<file path="config.mk">
export PLATFORM = ihp-sg13g2
export DESIGN_NAME = fetch_unit
export DESIGN_NICKNAME = d
export VERILOG_FILES = /design/src/rtl/fetch_unit.sv
export SDC_FILE = /design/constraint.sdc
export NUM_CORES = 1
export LEC_CHECK = 0
export BUFFER_PORTS_ARGS = -buffer_cell sg13g2_buf_2
export CORE_ASPECT_RATIO = 0.7
export CORE_MARGIN = 25
export CORE_UTILIZATION = 57
export CTS_CLUSTER_DIAMETER = 40
export CTS_CLUSTER_SIZE = 5
export DETAILED_ROUTE_END_ITERATION = 7
export PLACE_DENSITY = 0.87
export RECOVER_POWER = 25
export SETUP_SLACK_MARGIN = 0.2
export SYNTH_ARGS = -nofsm -noshare
export SYNTH_HDL_FRONTEND = slang
export SYNTH_SLANG_ARGS = --single-unit
</file>
<file path="constraint.sdc">
create_clock -name clk -period 2.4 [get_ports clk]
set_input_delay 0.36 -clock clk [delete_from_list [all_inputs] [get_ports clk]]
set_output_delay 0.36 -clock clk [all_outputs]
set_load 0.02 [all_outputs]
</file>
<file path="src/rtl/fetch_unit.sv">
// Instruction fetch stage: one outstanding request to instruction memory, a
// single registered instruction slot, branch redirects and sticky fault reporting.
module fetch_unit #(
    parameter logic [31:0] RESET_PC = 32'h00000000,
    parameter int unsigned TIMEOUT  = 16
) (
    input  logic        clk,
    input  logic        rst_n,
    output logic        imem_req,
    output logic [31:0] imem_addr,
    input  logic        imem_ready,
    input  logic [31:0] imem_rdata,
    output logic [31:0] instruction,
    output logic [31:0] pc_out,
    output logic        instr_valid,
    input  logic        stall,
    input  logic        branch_taken,
    input  logic [31:0] branch_target,
    output logic        fault,
    output logic [1:0]  fault_code
);

    typedef enum logic {
        RUN   = 1'b0,
        FAULT = 1'b1
    } state_t;

    localparam logic [7:0] CNT_LAST = 8'(TIMEOUT - 1);

    state_t      state_q, state_d;
    logic [31:0] pc_q, pc_d;
    logic [31:0] instr_q, instr_d;
    logic [31:0] pc_out_q, pc_out_d;
    logic        valid_q, valid_d;
    logic [1:0]  code_q, code_d;
    logic [7:0]  cnt_q, cnt_d;

    logic xfer;
    logic waiting;
    logic timeout_hit;
    logic consume;

    assign imem_req    = (state_q == RUN) && rst_n && (!valid_q || !stall) && !branch_taken;
    assign imem_addr   = pc_q;
    assign instruction = instr_q;
    assign pc_out      = pc_out_q;
    assign instr_valid = valid_q;
    assign fault       = (state_q == FAULT);
    assign fault_code  = code_q;

    assign xfer        = imem_req && imem_ready;
    assign waiting     = imem_req && !imem_ready;
    assign timeout_hit = waiting && (cnt_q == CNT_LAST);
    assign consume     = valid_q && !stall;

    always_comb begin
        state_d  = state_q;
        pc_d     = pc_q;
        instr_d  = instr_q;
        pc_out_d = pc_out_q;
        valid_d  = valid_q;
        code_d   = code_q;
        cnt_d    = 8'd0;

        if (state_q == RUN) begin
            // Branch outranks stall and any response arriving this cycle.
            if (branch_taken) begin
                valid_d = 1'b0;
                if (branch_target[1:0] == 2'b00) begin
                    pc_d = branch_target;
                end else begin
                    state_d = FAULT;
                    code_d  = 2'b01;
                end
            end else if (xfer) begin
                instr_d  = imem_rdata;
                pc_out_d = pc_q;
                valid_d  = 1'b1;
                pc_d     = pc_q + 32'd4;
            end else if (timeout_hit) begin
                state_d = FAULT;
                code_d  = 2'b10;
                valid_d = 1'b0;
            end else begin
                if (consume) begin
                    valid_d = 1'b0;
                end
                if (waiting) begin
                    cnt_d = cnt_q + 8'd1;
                end
            end
        end else begin
            valid_d = 1'b0;
        end
    end

    always_ff @(posedge clk) begin
        if (!rst_n) begin
            state_q  <= RUN;
            pc_q     <= RESET_PC;
            instr_q  <= 32'd0;
            pc_out_q <= 32'd0;
            valid_q  <= 1'b0;
            code_q   <= 2'b00;
            cnt_q    <= 8'd0;
        end else begin
            state_q  <= state_d;
            pc_q     <= pc_d;
            instr_q  <= instr_d;
            pc_out_q <= pc_out_d;
            valid_q  <= valid_d;
            code_q   <= code_d;
            cnt_q    <= cnt_d;
        end
    end

endmodule

</file>
==> run_results.csv, run 1 <==
group,metric,value,unit
run_status,outcome,"complete, but fails checks",
run_status,violations,"fanout limit",
timing,layout_min_cycle_time,1.83,ns
floorplan,boundaryPins,170,
routing,route.metal3.wl,11400,um
min_path,holdCritStartpoint,"imem_rdata[2]",
final_layout,layout.nets,1017,
floorplan,initial_utilization,59.9,%
global_routing,via_count_of_the_first_global_routing_pass,5492,
timing,final_setup_violation_count,0,
logic_synthesis,yosys.area_share.simple,26.8,%
clocking,ctsRootBufferMaster,"buf_8",
logic_synthesis,syn_area_per_cell,15.6,um2
placed_design,buffer_ports.inserted,169,
logic_synthesis,synth.yosys.seq_area_share,52.9,%
setup_path,r2r.worst_path.cells,5,
setup_path,timing.rr.start,"imem_addr[14]$_SDFFE_PN0P_",
final_layout,post_route_cells_drive_above_1_share,14.6,%
floorplan,floorplan.core_area,16700,um2
setup_path,startpoint_type,"flip-flop",
clocking,cts.htree.levels,4,
final_layout,multiInputGateArea,4190,um2
setup_path,crit_arrival,2.01,ns
global_routing,grt_first_pass_wirelength,38800,um
timing,timing.fmax,0.546,GHz
logic_synthesis,post_synth_xor_area_fraction,0.870,%
routing,post_detailed_route_drc_marker_count,0,
logic_synthesis,post_synth_main_area_contributors,"dfrbpq_1 53%, nand2_1 11%, a21oi_1 9.0%, buf_1 3.8%, nand3_1 2.9%",
logic_synthesis,main_combinational_cell_family_by_area_after_synthesis,"simple AND/OR/NAND/NOR gates",
timing,final_worst_path_cycle_share,76.3,%
logic_synthesis,yosys_most_used_dff,"dfrbpq_1",
clocking,cts_buffers,17,
global_routing,number_of_antenna_violations_at_the_first_check_in_global_routing,0,
setup_path,cp_cell_sequence,"nand4_1 -> nor2b_1 -> nand3_1 -> and3_1 -> or4_1",
floorplan,dieHeight,161,um
timing,timing.final.max_slew_violations,0,
routing,route.vias.total,5470,
logic_synthesis,netlist_top_cells_count,"148 x nand2_1, 108 x dfrbpq_1, 99 x a21oi_1, 52 x buf_1, 38 x nor2_1",
logic_synthesis,yosysWarnings,1,
clocking,tritoncts,"built",
routing,final_wirelength,25600,um
routing,routed_via_density,5.76,
setup_path,critical_path_peak_fanout,8,
routing,wl_metal4,978,um
min_path,min_path_type,"input port to flip-flop",
floorplan,floorplan.die_area,33500,um2
timing,max-slew-margin-rel,85.5,%
logic_synthesis,yosysMostFrequentCell,"nand2_1",
logic_synthesis,synthCells,643,
setup_path,worst_ep_required_time,2.58,ns
global_routing,track_usage,10.1,%
floorplan,tap-cell-count,0,
routing,drt-pass1-iter-count,4,
clocking,cts_repair_resize_count,0,
min_path,min_path_cells,3,
floorplan,std_cell_rows,28,
logic_synthesis,synth_compound_gate_area_share,13.1,%
routing,ant_nets,0,
timing,timing_hold_violations_final,0,
flow_run,maxCapViolCount,0,
pwr,leakage,303,nW
clocking,insertion_delay,0.30,ns
clocking,cts_buffer_depth,2,
logic_synthesis,synth.top_cell.area_share,52.9,%
setup_path,crit_path_start,"imem_addr[14]$_SDFFE_PN0P_",
global_routing,grt_remaining_overflow,0,
timing,setup_tns,0,ns
clocking,cts.reportedPaths.clkPinSlew,0.03,ns
setup_path,critPathMaxStageDelay,0.40,ns
floorplan,die_w,208,um
final_layout,register_area,5290,um2
final_layout,flow.area_growth_from_synthesis,30.3,%
setup_path,cpMaxStageDelayCell,"nor2b_1",
timing,number_of_max_fanout_violations_in_the_final_report,1,
pwr,power_density_of_the_placed_cells,330,nW/um2
logic_synthesis,yosys.cell_types.count,30,
final_layout,layout.filler_cells,751,
routing,routedWlPerCell,26.9,um
logic_synthesis,syn_area,10000,um2
setup_path,nature_of_the_critical_path_endpoint,"flip-flop",
global_routing,grt_start_max_net_pins,17,
pwr,worst_ir_drop_on_vdd,9.82,mV
timing,worst_clock_skew,0.00602,ns
final_layout,final_cells,950,
logic_synthesis,postSynthRegisterBits,108,
timing,timing_worst_slew_pin_value,0.364,ns
routing,detailedRoute.firstIterationViolations,372,
logic_synthesis,post_synth_mux_area_share,1.09,%
routing,wire_length_on_metal2,13100,um
placed_design,numPlacedInstances,929,
setup_path,criticalPathCategory,"flip-flop to flip-flop",
clocking,clkSinkCount,108,
final_layout,antenna_cells_inserted,0,
clocking,postCtsHoldBufs,0,
placed_design,gpl.final_weighted_congestion,0.579,
timing,rsz_0062_raised_after_global_routing,"false",
clocking,cts_setup_buffers,0,
placed_design,place.detailed.hpwl,21000,um
logic_synthesis,synth_top_area_cell,"dfrbpq_1",
## routing by layer
metal	GRT usage (%)	vias up	share of wire (%)
Metal5	0	-	0.27
Metal4	0.222	9	3.8
Metal3	16.3	187	45
Metal2	24.8	2493	51
Metal1	-	2781	-
## registers in the layout, indices dropped and copies added (netlist names)
name	cells
imem_addr	32
instruction	32
pc_out	32
cnt_q	8
fault_code	2
fault	1
instr_valid	1
## worst paths after layout
| kind | to | slack, ns |
|---|---|---|
| worst max-delay path | imem_addr[31]$_SDFFE_PN0P_ | 0.57 |
| worst min-delay path | instruction[2]$_SDFFE_PN0P_ | 0.23 |
| worst max register to register | imem_addr[31]$_SDFFE_PN0P_ | 0.57 |
| worst min register to register | instruction[19]$_SDFFE_PN0P_ | 0.30 |
## final cells by class
class                      instances  share of cell area, %
inverter                          12                  0.501
tie                              108                   6.01
clock inverter                     4                  0.167
timing repair buffer             238                   14.9
multi-input combinational        463                   32.1
sequential                       108                   40.6
clock buffer                      17                   5.74
## power by group
group | total, mW | internal, mW | switching, mW
logic | 0.263 | 0.0934 | 0.169
registers | 2.53 | 2.49 | 0.0329
clock network | 1.52 | 1.00 | 0.514
## kinds of logic (layout without fill, tap and decap cells)
group                  count (synthesis)  after routing
AND/OR/NAND/NOR                      312            312
AO/OA/AOI/OAI                        139            139
flip-flops                           108            108
buffers and inverters                 71            271
XOR/XNOR                               6              6
multiplexers                           6              6
other                                  1            108
## placed cells by master (no fill, tap or decap), types with 8 or more instances in the layout
master | netlist | layout
a22oi_1 | 8 | 8
nand3_1 | 32 | 32
inv_1 | 12 | 16
buf_2 | 6 | 120
buf_1 | 52 | 118
a21oi_1 | 99 | 99
nor3_1 | 14 | 14
or2_1 | 9 | 9
buf_16 | 0 | 16
and3_1 | 16 | 16
nand2_1 | 148 | 148
nand4_1 | 15 | 15
dfrbpq_1 | 108 | 108
nor2_1 | 38 | 38
tiehi | 1 | 108
o21ai_1 | 25 | 25
## worst max-delay path: cells and delay by family, from the launching register on
kind	cells	cell delay [ns]
flip-flops	1	0.28
AND/OR/NAND/NOR	5	1.43
## metrics by stage
stage / power (mW) / hold WS [ns] / worst slack (ns) / instance area, um2 / util [%]
after floorplan: 2.68 / 0.270 / 1.02 / 10800 / -
after CTS: 4.32 / 0.201 / 0.606 / 13100 / 78.6
after detailed placement: 2.81 / 0.290 / 0.474 / 12400 / 74.0
after global routing: 4.42 / 0.202 / 0.445 / 13000 / 78.1
after global placement: 2.80 / 0.280 / 0.585 / 12400 / 74.0
final: 4.31 / 0.231 / 0.570 / 13000 / 78.1
Power figures use the tool's default switching activity.
==> run 2, diff against run 1 <==
--- a/config.mk
+++ b/config.mk
@@ -8,11 +8,11 @@
 export BUFFER_PORTS_ARGS = -buffer_cell sg13g2_buf_2
 export CORE_ASPECT_RATIO = 0.7
 export CORE_MARGIN = 25
-export CORE_UTILIZATION = 57
+export CORE_UTILIZATION = 48
 export CTS_CLUSTER_DIAMETER = 40
 export CTS_CLUSTER_SIZE = 5
 export DETAILED_ROUTE_END_ITERATION = 7
-export PLACE_DENSITY = 0.87
+export PLACE_DENSITY = 0.78
 export RECOVER_POWER = 25
 export SETUP_SLACK_MARGIN = 0.2
 export SYNTH_ARGS = -nofsm -noshare
==> constraint.sdc (replaced) <==
create_clock -name clk -period 1.5 [get_ports clk]
set_input_delay 0.225 -clock clk [delete_from_list [all_inputs] [get_ports clk]]
set_output_delay 0.225 -clock clk [all_outputs]
set_load 0.02 [all_outputs]
==> run 2 against run 1 <==
  * The run still ends with fanout limit unresolved
  * Clock skew increased by 0.0010 ns
  * Maximum frequency increased by 41%
  * Die area increased by 13%
  * Non-clock buffer count increased by 46
==> run_results.csv, run 2 (synthesis gave the netlist of run 1 again) <==
group,metric,value,unit
run_status,outcome,"complete, but fails checks",
run_status,violations,"fanout limit",
timing,hold-worst-slack,0.0896,ns
placed_design,buffer_ports.inserted,169,
global_routing,via_count_of_the_first_global_routing_pass,5612,
flow_run,maxCapViolCount,0,
setup_path,timing.critical_path.buf_inv,4,
pwr,share_clk_of_total_power,36.3,%
global_routing,number_of_antenna_violations_at_the_first_check_in_global_routing,0,
routing,wl_metal4,756,um
pwr,sw_ratio,17.0,%
setup_path,critPathMaxStageDelay,0.21,ns
routing,detailedRoute.firstIterationViolations,341,
pwr,leakage,477,nW
setup_path,crit_path_frequent_cell,"buf_4",
timing,setup_ws,0.202,ns
global_routing,grt_remaining_overflow,0,
placed_design,gpl.final_weighted_congestion,0.537,
global_routing,grt_first_pass_wirelength,38400,um
routing,routedWlPerCell,25.3,um
routing,routed_via_density,5.47,
clocking,cts.reportedPaths.clkPinSlew,0.03,ns
clocking,ctsRootBufferMaster,"buf_8",
placed_design,place.detailed.hpwl,20600,um
timing,timing_hold_violations_final,0,
floorplan,tap-cell-count,0,
min_path,min_path_type,"input port to flip-flop",
global_routing,grt.busiest_layer,"Metal2",
pwr,worst_ir_drop_on_vdd,11.0,mV
floorplan,floorplan.core_area,20100,um2
clocking,cts.htree.levels,4,
setup_path,critical_path.top_delay_family,"simple AND/OR/NAND/NOR gates",
floorplan,die_w,223,um
global_routing,groute.layer.metal3.usage,14.7,%
setup_path,critical_path_peak_fanout,8,
routing,route.metal3.wl,11600,um
final_layout,mostFrequentLayoutCell,"buf_1",
clocking,insertion_delay,0.31,ns
timing,number_of_max_fanout_violations_in_the_final_report,1,
timing,timing_worst_slew_pin_value,0.246,ns
global_routing,use_metal2,21.5,%
timing,max-slew-margin-rel,90.2,%
setup_path,nature_of_the_critical_path_endpoint,"flip-flop",
timing,timing.fmax,0.770,GHz
timing,setup_tns,0,ns
clocking,tritoncts,"built",
setup_path,criticalPathCategory,"flip-flop to flip-flop",
final_layout,final_cell_utilization_of_the_core,67.8,%
timing,layout_min_cycle_time,1.30,ns
timing,final_setup_violation_count,0,
routing,final_wirelength,25500,um
final_layout,layout.cells.most_common_list,"148 x buf_1, 147 x nand2_1, 137 x buf_2",
routing,post_detailed_route_drc_marker_count,0,
setup_path,worst_ep_required_time,1.68,ns
placed_design,post-place-ws,-0.00786,ns
floorplan,std_cell_rows,31,
floorplan,boundaryPins,170,
final_layout,layout.nets,1063,
floorplan,dieHeight,171,um
pwr,power.sequential.fraction,57.2,%
global_routing,grt.metal4_usage,0.0234,%
pwr,power_report.internal_total,5.85,mW
final_layout,flow.area_growth_from_synthesis,36.3,%
routing,drt-pass1-iter-count,4,
clocking,postCtsHoldBufs,0,
routing,route.vias.total,5506,
clocking,cts_buffer_depth,2,
timing,timing.final.max_slew_violations,0,
clocking,clkSinkCount,108,
timing,rsz_0062_raised_after_global_routing,"true",
setup_path,crit_arrival,1.48,ns
pwr,power_density_of_the_placed_cells,517,nW/um2
setup_path,cp_cell_sequence,"nor2b_1 -> and2_2 -> buf_4 -> buf_8 -> buf_4 -> buf_1 -> nand3_1 -> a21oi_1 -> nand3b_1",
timing,worst_clock_skew,0.00706,ns
timing,final_worst_path_cycle_share,86.5,%
global_routing,grt_start_max_net_pins,17,
global_routing,track_usage,8.86,%
pwr,pwr-share-comb,6.5,%
final_layout,antenna_cells_inserted,0,
routing,ant_nets,0,
floorplan,initial_utilization,49.7,%
setup_path,startpoint_type,"flip-flop",
setup_path,cpMaxStageDelayCell,"dfrbpq_1",
pwr,p_sw,1.20,mW
clocking,cts_buffers,17,
final_layout,post_route_cells_drive_above_1_share,17.9,%
routing,wire_length_on_metal2,13200,um
floorplan,floorplan.die_area,38000,um2
run 2: changes by cell type in the layout (fill, tap and decap cells not counted), sizes merged:
cell  change
buf      +57
run 2: worst reg2reg max path, stage delays in order, from the launching register on:
cell      delay (ns)
dfrbpq_1        0.21
nor2b_1         0.14
and2_2          0.16
buf_4           0.12
buf_8           0.08
buf_4           0.11
buf_1           0.08
nand3_1         0.12
a21oi_1         0.10
nand3b_1        0.08
run 2: final timing paths:
check	slack [ns]	end	startpoint	cells after the start
max reg2reg	0.20	imem_addr[26]$_SDFFE_PN0P_	fault$_SDFF_PN0_	9
min reg2reg	0.29	instruction[14]$_SDFFE_PN0P_	instruction[14]$_SDFFE_PN0P_	2
max	0.20	imem_addr[26]$_SDFFE_PN0P_	fault$_SDFF_PN0_	9
min	0.09	instruction[14]$_SDFFE_PN0P_	imem_rdata[14]	3
run 2: metrics by stage:
stage,instances,cell area (um2),total power [mW]
2_1_floorplan,750,10800,4.30
3_3_place_gp,957,12700,4.51
3_5_place_dp,958,12700,4.51
4_1_cts,997,13600,7.07
5_1_grt,1007,13600,7.24
6_report,1007,13600,7.05
run 2: cell type report:
| class | count | area, um2 |
|---|---|---|
| Multi-Input combinational cell | 463 | 4220 |
| Timing Repair Buffer | 284 | 2420 |
| Fill cell | 1029 | 6490 |
| Tie cell | 108 | 784 |
| Clock buffer | 28 | 829 |
| Clock inverter | 4 | 21.8 |
| Inverter | 12 | 65.3 |
| Sequential cell | 108 | 5300 |
run 2: routing by layer:
metal / vias to the layer above / part of all wire [%]
Metal5: - / 0.0078
Metal4: 2 / 3.0
Metal3: 150 / 45
Metal2: 2474 / 52
Metal1: 2880 / -
run 2: repair_timing:
| item | 4_1_cts | 5_1_grt |
|---|---|---|
| pin swaps | 7 | 7 |
| setup buffers | 7 | 10 |
| gates cloned | 0 | 0 |
| gates resized for setup | 9 | 21 |
| setup endpoints to repair | 13 | 74 |
run 2: power by group through the flow:
stage	logic, mW	registers (mW)	clock network [mW]
3_5_place_dp	0.442	4.07	0
3_3_place_gp	0.436	4.07	0
6_report	0.456	4.03	2.56
4_1_cts	0.449	4.03	2.59
5_1_grt	0.504	4.04	2.70
2_1_floorplan	0.198	4.10	0
==> run 3, diff against run 2 <==
--- a/config.mk
+++ b/config.mk
@@ -8,11 +8,11 @@
 export BUFFER_PORTS_ARGS = -buffer_cell sg13g2_buf_2
 export CORE_ASPECT_RATIO = 0.7
 export CORE_MARGIN = 25
-export CORE_UTILIZATION = 48
+export CORE_UTILIZATION = 53
 export CTS_CLUSTER_DIAMETER = 40
 export CTS_CLUSTER_SIZE = 5
 export DETAILED_ROUTE_END_ITERATION = 7
-export PLACE_DENSITY = 0.78
+export PLACE_DENSITY = 0.82
 export RECOVER_POWER = 25
 export SETUP_SLACK_MARGIN = 0.2
 export SYNTH_ARGS = -nofsm -noshare
==> constraint.sdc (replaced) <==
create_clock -name clk -period 1.3 [get_ports clk]
set_input_delay 0.195 -clock clk [delete_from_list [all_inputs] [get_ports clk]]
set_output_delay 0.195 -clock clk [all_outputs]
set_load 0.02 [all_outputs]
==> run 3 against run 2 <==
  * The run ends with fanout limit, setup timing unresolved
  * Die area decreased by 7.0%
  * Clock power up 16%
  * Sequential cell count is the same
  * Global-route usage is 1.6 points higher
  * Maximum frequency fell by 0.82%
  * Hold slack lost 0.025 ns
  * Non-clock buffer count rose by 47
  * Critical path depth down 1
  * First-iteration DRC count is 36% higher
==> run_results.csv, run 3 (synthesis gave the netlist of run 1 again) <==
group,metric,value,unit
routing,route.vias.total,6356,
timing,timing_hold_violations_final,0,
timing,final_worst_path_cycle_share,101,%
global_routing,grt_remaining_overflow,0,
floorplan,initial_utilization,53.9,%
floorplan,boundaryPins,170,
pwr,p_sw,1.48,mW
timing,setup_ws,-0.00869,ns
floorplan,tap-cell-count,0,
routing,final_wirelength,31400,um
clocking,cts.reportedPaths.clkPinSlew,0.03,ns
setup_path,nature_of_the_critical_path_endpoint,"flip-flop",
clocking,cts_buffer_depth,2,
pwr,power.sequential.fraction,55.9,%
final_layout,antenna_cells_inserted,0,
pwr,leakage,338,nW
global_routing,track_usage,10.4,%
pwr,sw_ratio,17.8,%
clocking,clkSinkCount,108,
clocking,cts_buffers,17,
final_layout,final_cell_utilization_of_the_core,82.9,%
routing,ant_nets,0,
setup_path,cpMaxStageDelayCell,"a221oi_1",
placed_design,gpl.final_weighted_congestion,0.571,
placed_design,place.detailed.hpwl,21700,um
routing,post_detailed_route_drc_marker_count,0,
pwr,power.total,8.32,mW
clocking,ctsRootBufferMaster,"buf_8",
setup_path,worst_ep_required_time,1.47,ns
global_routing,number_of_antenna_violations_at_the_first_check_in_global_routing,0,
timing,hold-worst-slack,0.0642,ns
global_routing,via_count_of_the_first_global_routing_pass,5875,
placed_design,buffer_ports.inserted,169,
setup_path,critical_path_peak_fanout,5,
final_layout,mostFrequentLayoutCell,"buf_1",
pwr,power_density_of_the_placed_cells,541,nW/um2
min_path,min_path_type,"input port to flip-flop",
timing,max-slew-margin-rel,89.2,%
pwr,power_report.internal_total,6.84,mW
timing,final_setup_violation_count,1,
setup_path,timing.critical_path.buf_inv,3,
setup_path,criticalPathCategory,"flip-flop to flip-flop",
setup_path,cp_cell_sequence,"nand4_1 -> buf_2 -> nor4_2 -> buf_2 -> buf_8 -> nand4_1 -> a221oi_1 -> a21oi_1",
floorplan,die_w,214,um
timing,worst_clock_skew,0.00626,ns
floorplan,floorplan.die_area,35300,um2
clocking,cts.htree.levels,4,
timing,timing.fmax,0.764,GHz
clocking,tritoncts,"built",
floorplan,floorplan.core_area,18600,um2
routing,detailedRoute.firstIterationViolations,464,
pwr,share_clk_of_total_power,35.7,%
pwr,pwr-share-comb,8.4,%
run_status,outcome,"complete, but fails checks",
run_status,violations,"fanout limit, setup timing",
final_layout,flow.area_growth_from_synthesis,53.7,%
setup_path,crit_arrival,1.48,ns
global_routing,grt_first_pass_wirelength,41600,um
final_layout,post_route_cells_drive_above_1_share,33.6,%
clocking,insertion_delay,0.30,ns
setup_path,r2r_slack,-0.009,ns
timing,number_of_max_fanout_violations_in_the_final_report,1,
floorplan,std_cell_rows,30,
timing,timing_worst_slew_pin_value,0.271,ns
final_layout,layout.nets,1110,
setup_path,critical_path.top_delay_family,"buffers and inverters",
timing,timing.final.max_slew_violations,0,
global_routing,grt_start_max_net_pins,17,
timing,rsz_0062_raised_after_global_routing,"true",
floorplan,dieHeight,165,um
clocking,postCtsHoldBufs,0,
routing,routedWlPerCell,29.8,um
routing,drt-pass1-iter-count,5,
timing,layout_min_cycle_time,1.31,ns
setup_path,startpoint_type,"flip-flop",
setup_path,critPathMaxStageDelay,0.21,ns
final_layout,layout.cells.most_common_list,"154 x buf_1, 144 x buf_2, 108 x tiehi",
flow_run,maxCapViolCount,0,
routing,routed_via_density,6.03,
pwr,worst_ir_drop_on_vdd,14.5,mV
run 3: changes by cell type in the layout (fill, tap and decap cells not counted), moves of 9 or more:
cell     delta
a21oi_1    -61
a21oi_2    +61
nand2_1    -53
nand2_2    +53
buf_8      +25
buf_16      +9
run 3: layer usage:
metal / vias up / track usage (%) / wire, um
Metal5: - / 0 / 127
Metal1: 2987 / - / -
Metal4: 15 / 0.319 / 2430
Metal2: 2938 / 26.7 / 16000
Metal3: 416 / 16.0 / 12800
run 3: repair_timing:
| action | CTS | global route |
|---|---|---|
| setup buffers | 22 | 31 |
| resized for setup | 38 | 189 |
| setup endpoints to repair | 90 | 95 |
| pin swaps | 23 | 79 |
run 3: metrics by stage:
step | setup WS, ns | instances | area (um2) | TNS [ns]
5_1_grt | -0.0530 | 1054 | 15400 | -0.159
6_report | -0.00869 | 1054 | 15400 | -0.00869
3_3_place_gp | 0.0156 | 969 | 12800 | 0
3_5_place_dp | -0.0368 | 969 | 12800 | -0.102
4_1_cts | 0.0501 | 1023 | 14000 | 0
2_1_floorplan | 0.00339 | 750 | 10900 | 0
run 3: layout make-up:
class | instances | area (um2)
flip-flops and latches | 108 | 5310
inverters | 12 | 65.3
clock inverters | 4 | 21.8
clock buffers | 28 | 829
repair buffers | 331 | 3520
tie cells | 108 | 784
fillers | 651 | 3180
multi-input cells | 463 | 4850
run 3: path summary, 6_finish.rpt:
path	from	to	cells after the start
max	imem_addr[12]$_SDFFE_PN0P_	imem_addr[16]$_SDFFE_PN0P_	8
min	imem_rdata[18]	instruction[18]$_SDFFE_PN0P_	3
max reg2reg	imem_addr[12]$_SDFFE_PN0P_	imem_addr[16]$_SDFFE_PN0P_	8
min reg2reg	instruction[27]$_SDFFE_PN0P_	instruction[27]$_SDFFE_PN0P_	2
run 3: power groups by stage:
stage               Sequential, mW  Combinational, mW  Clock [mW]
detailed placement            4.69              0.529           0
floorplan                     4.73              0.234           0
finish                        4.65              0.701        2.97
global route                  4.66              0.752        3.13
CTS                           4.65              0.547        2.98
global placement              4.69              0.512           0
run 3: worst min-delay path: stages:
cell	delay, ns
buf_2	0.06
nand2_1	0.03
a21oi_1	0.05
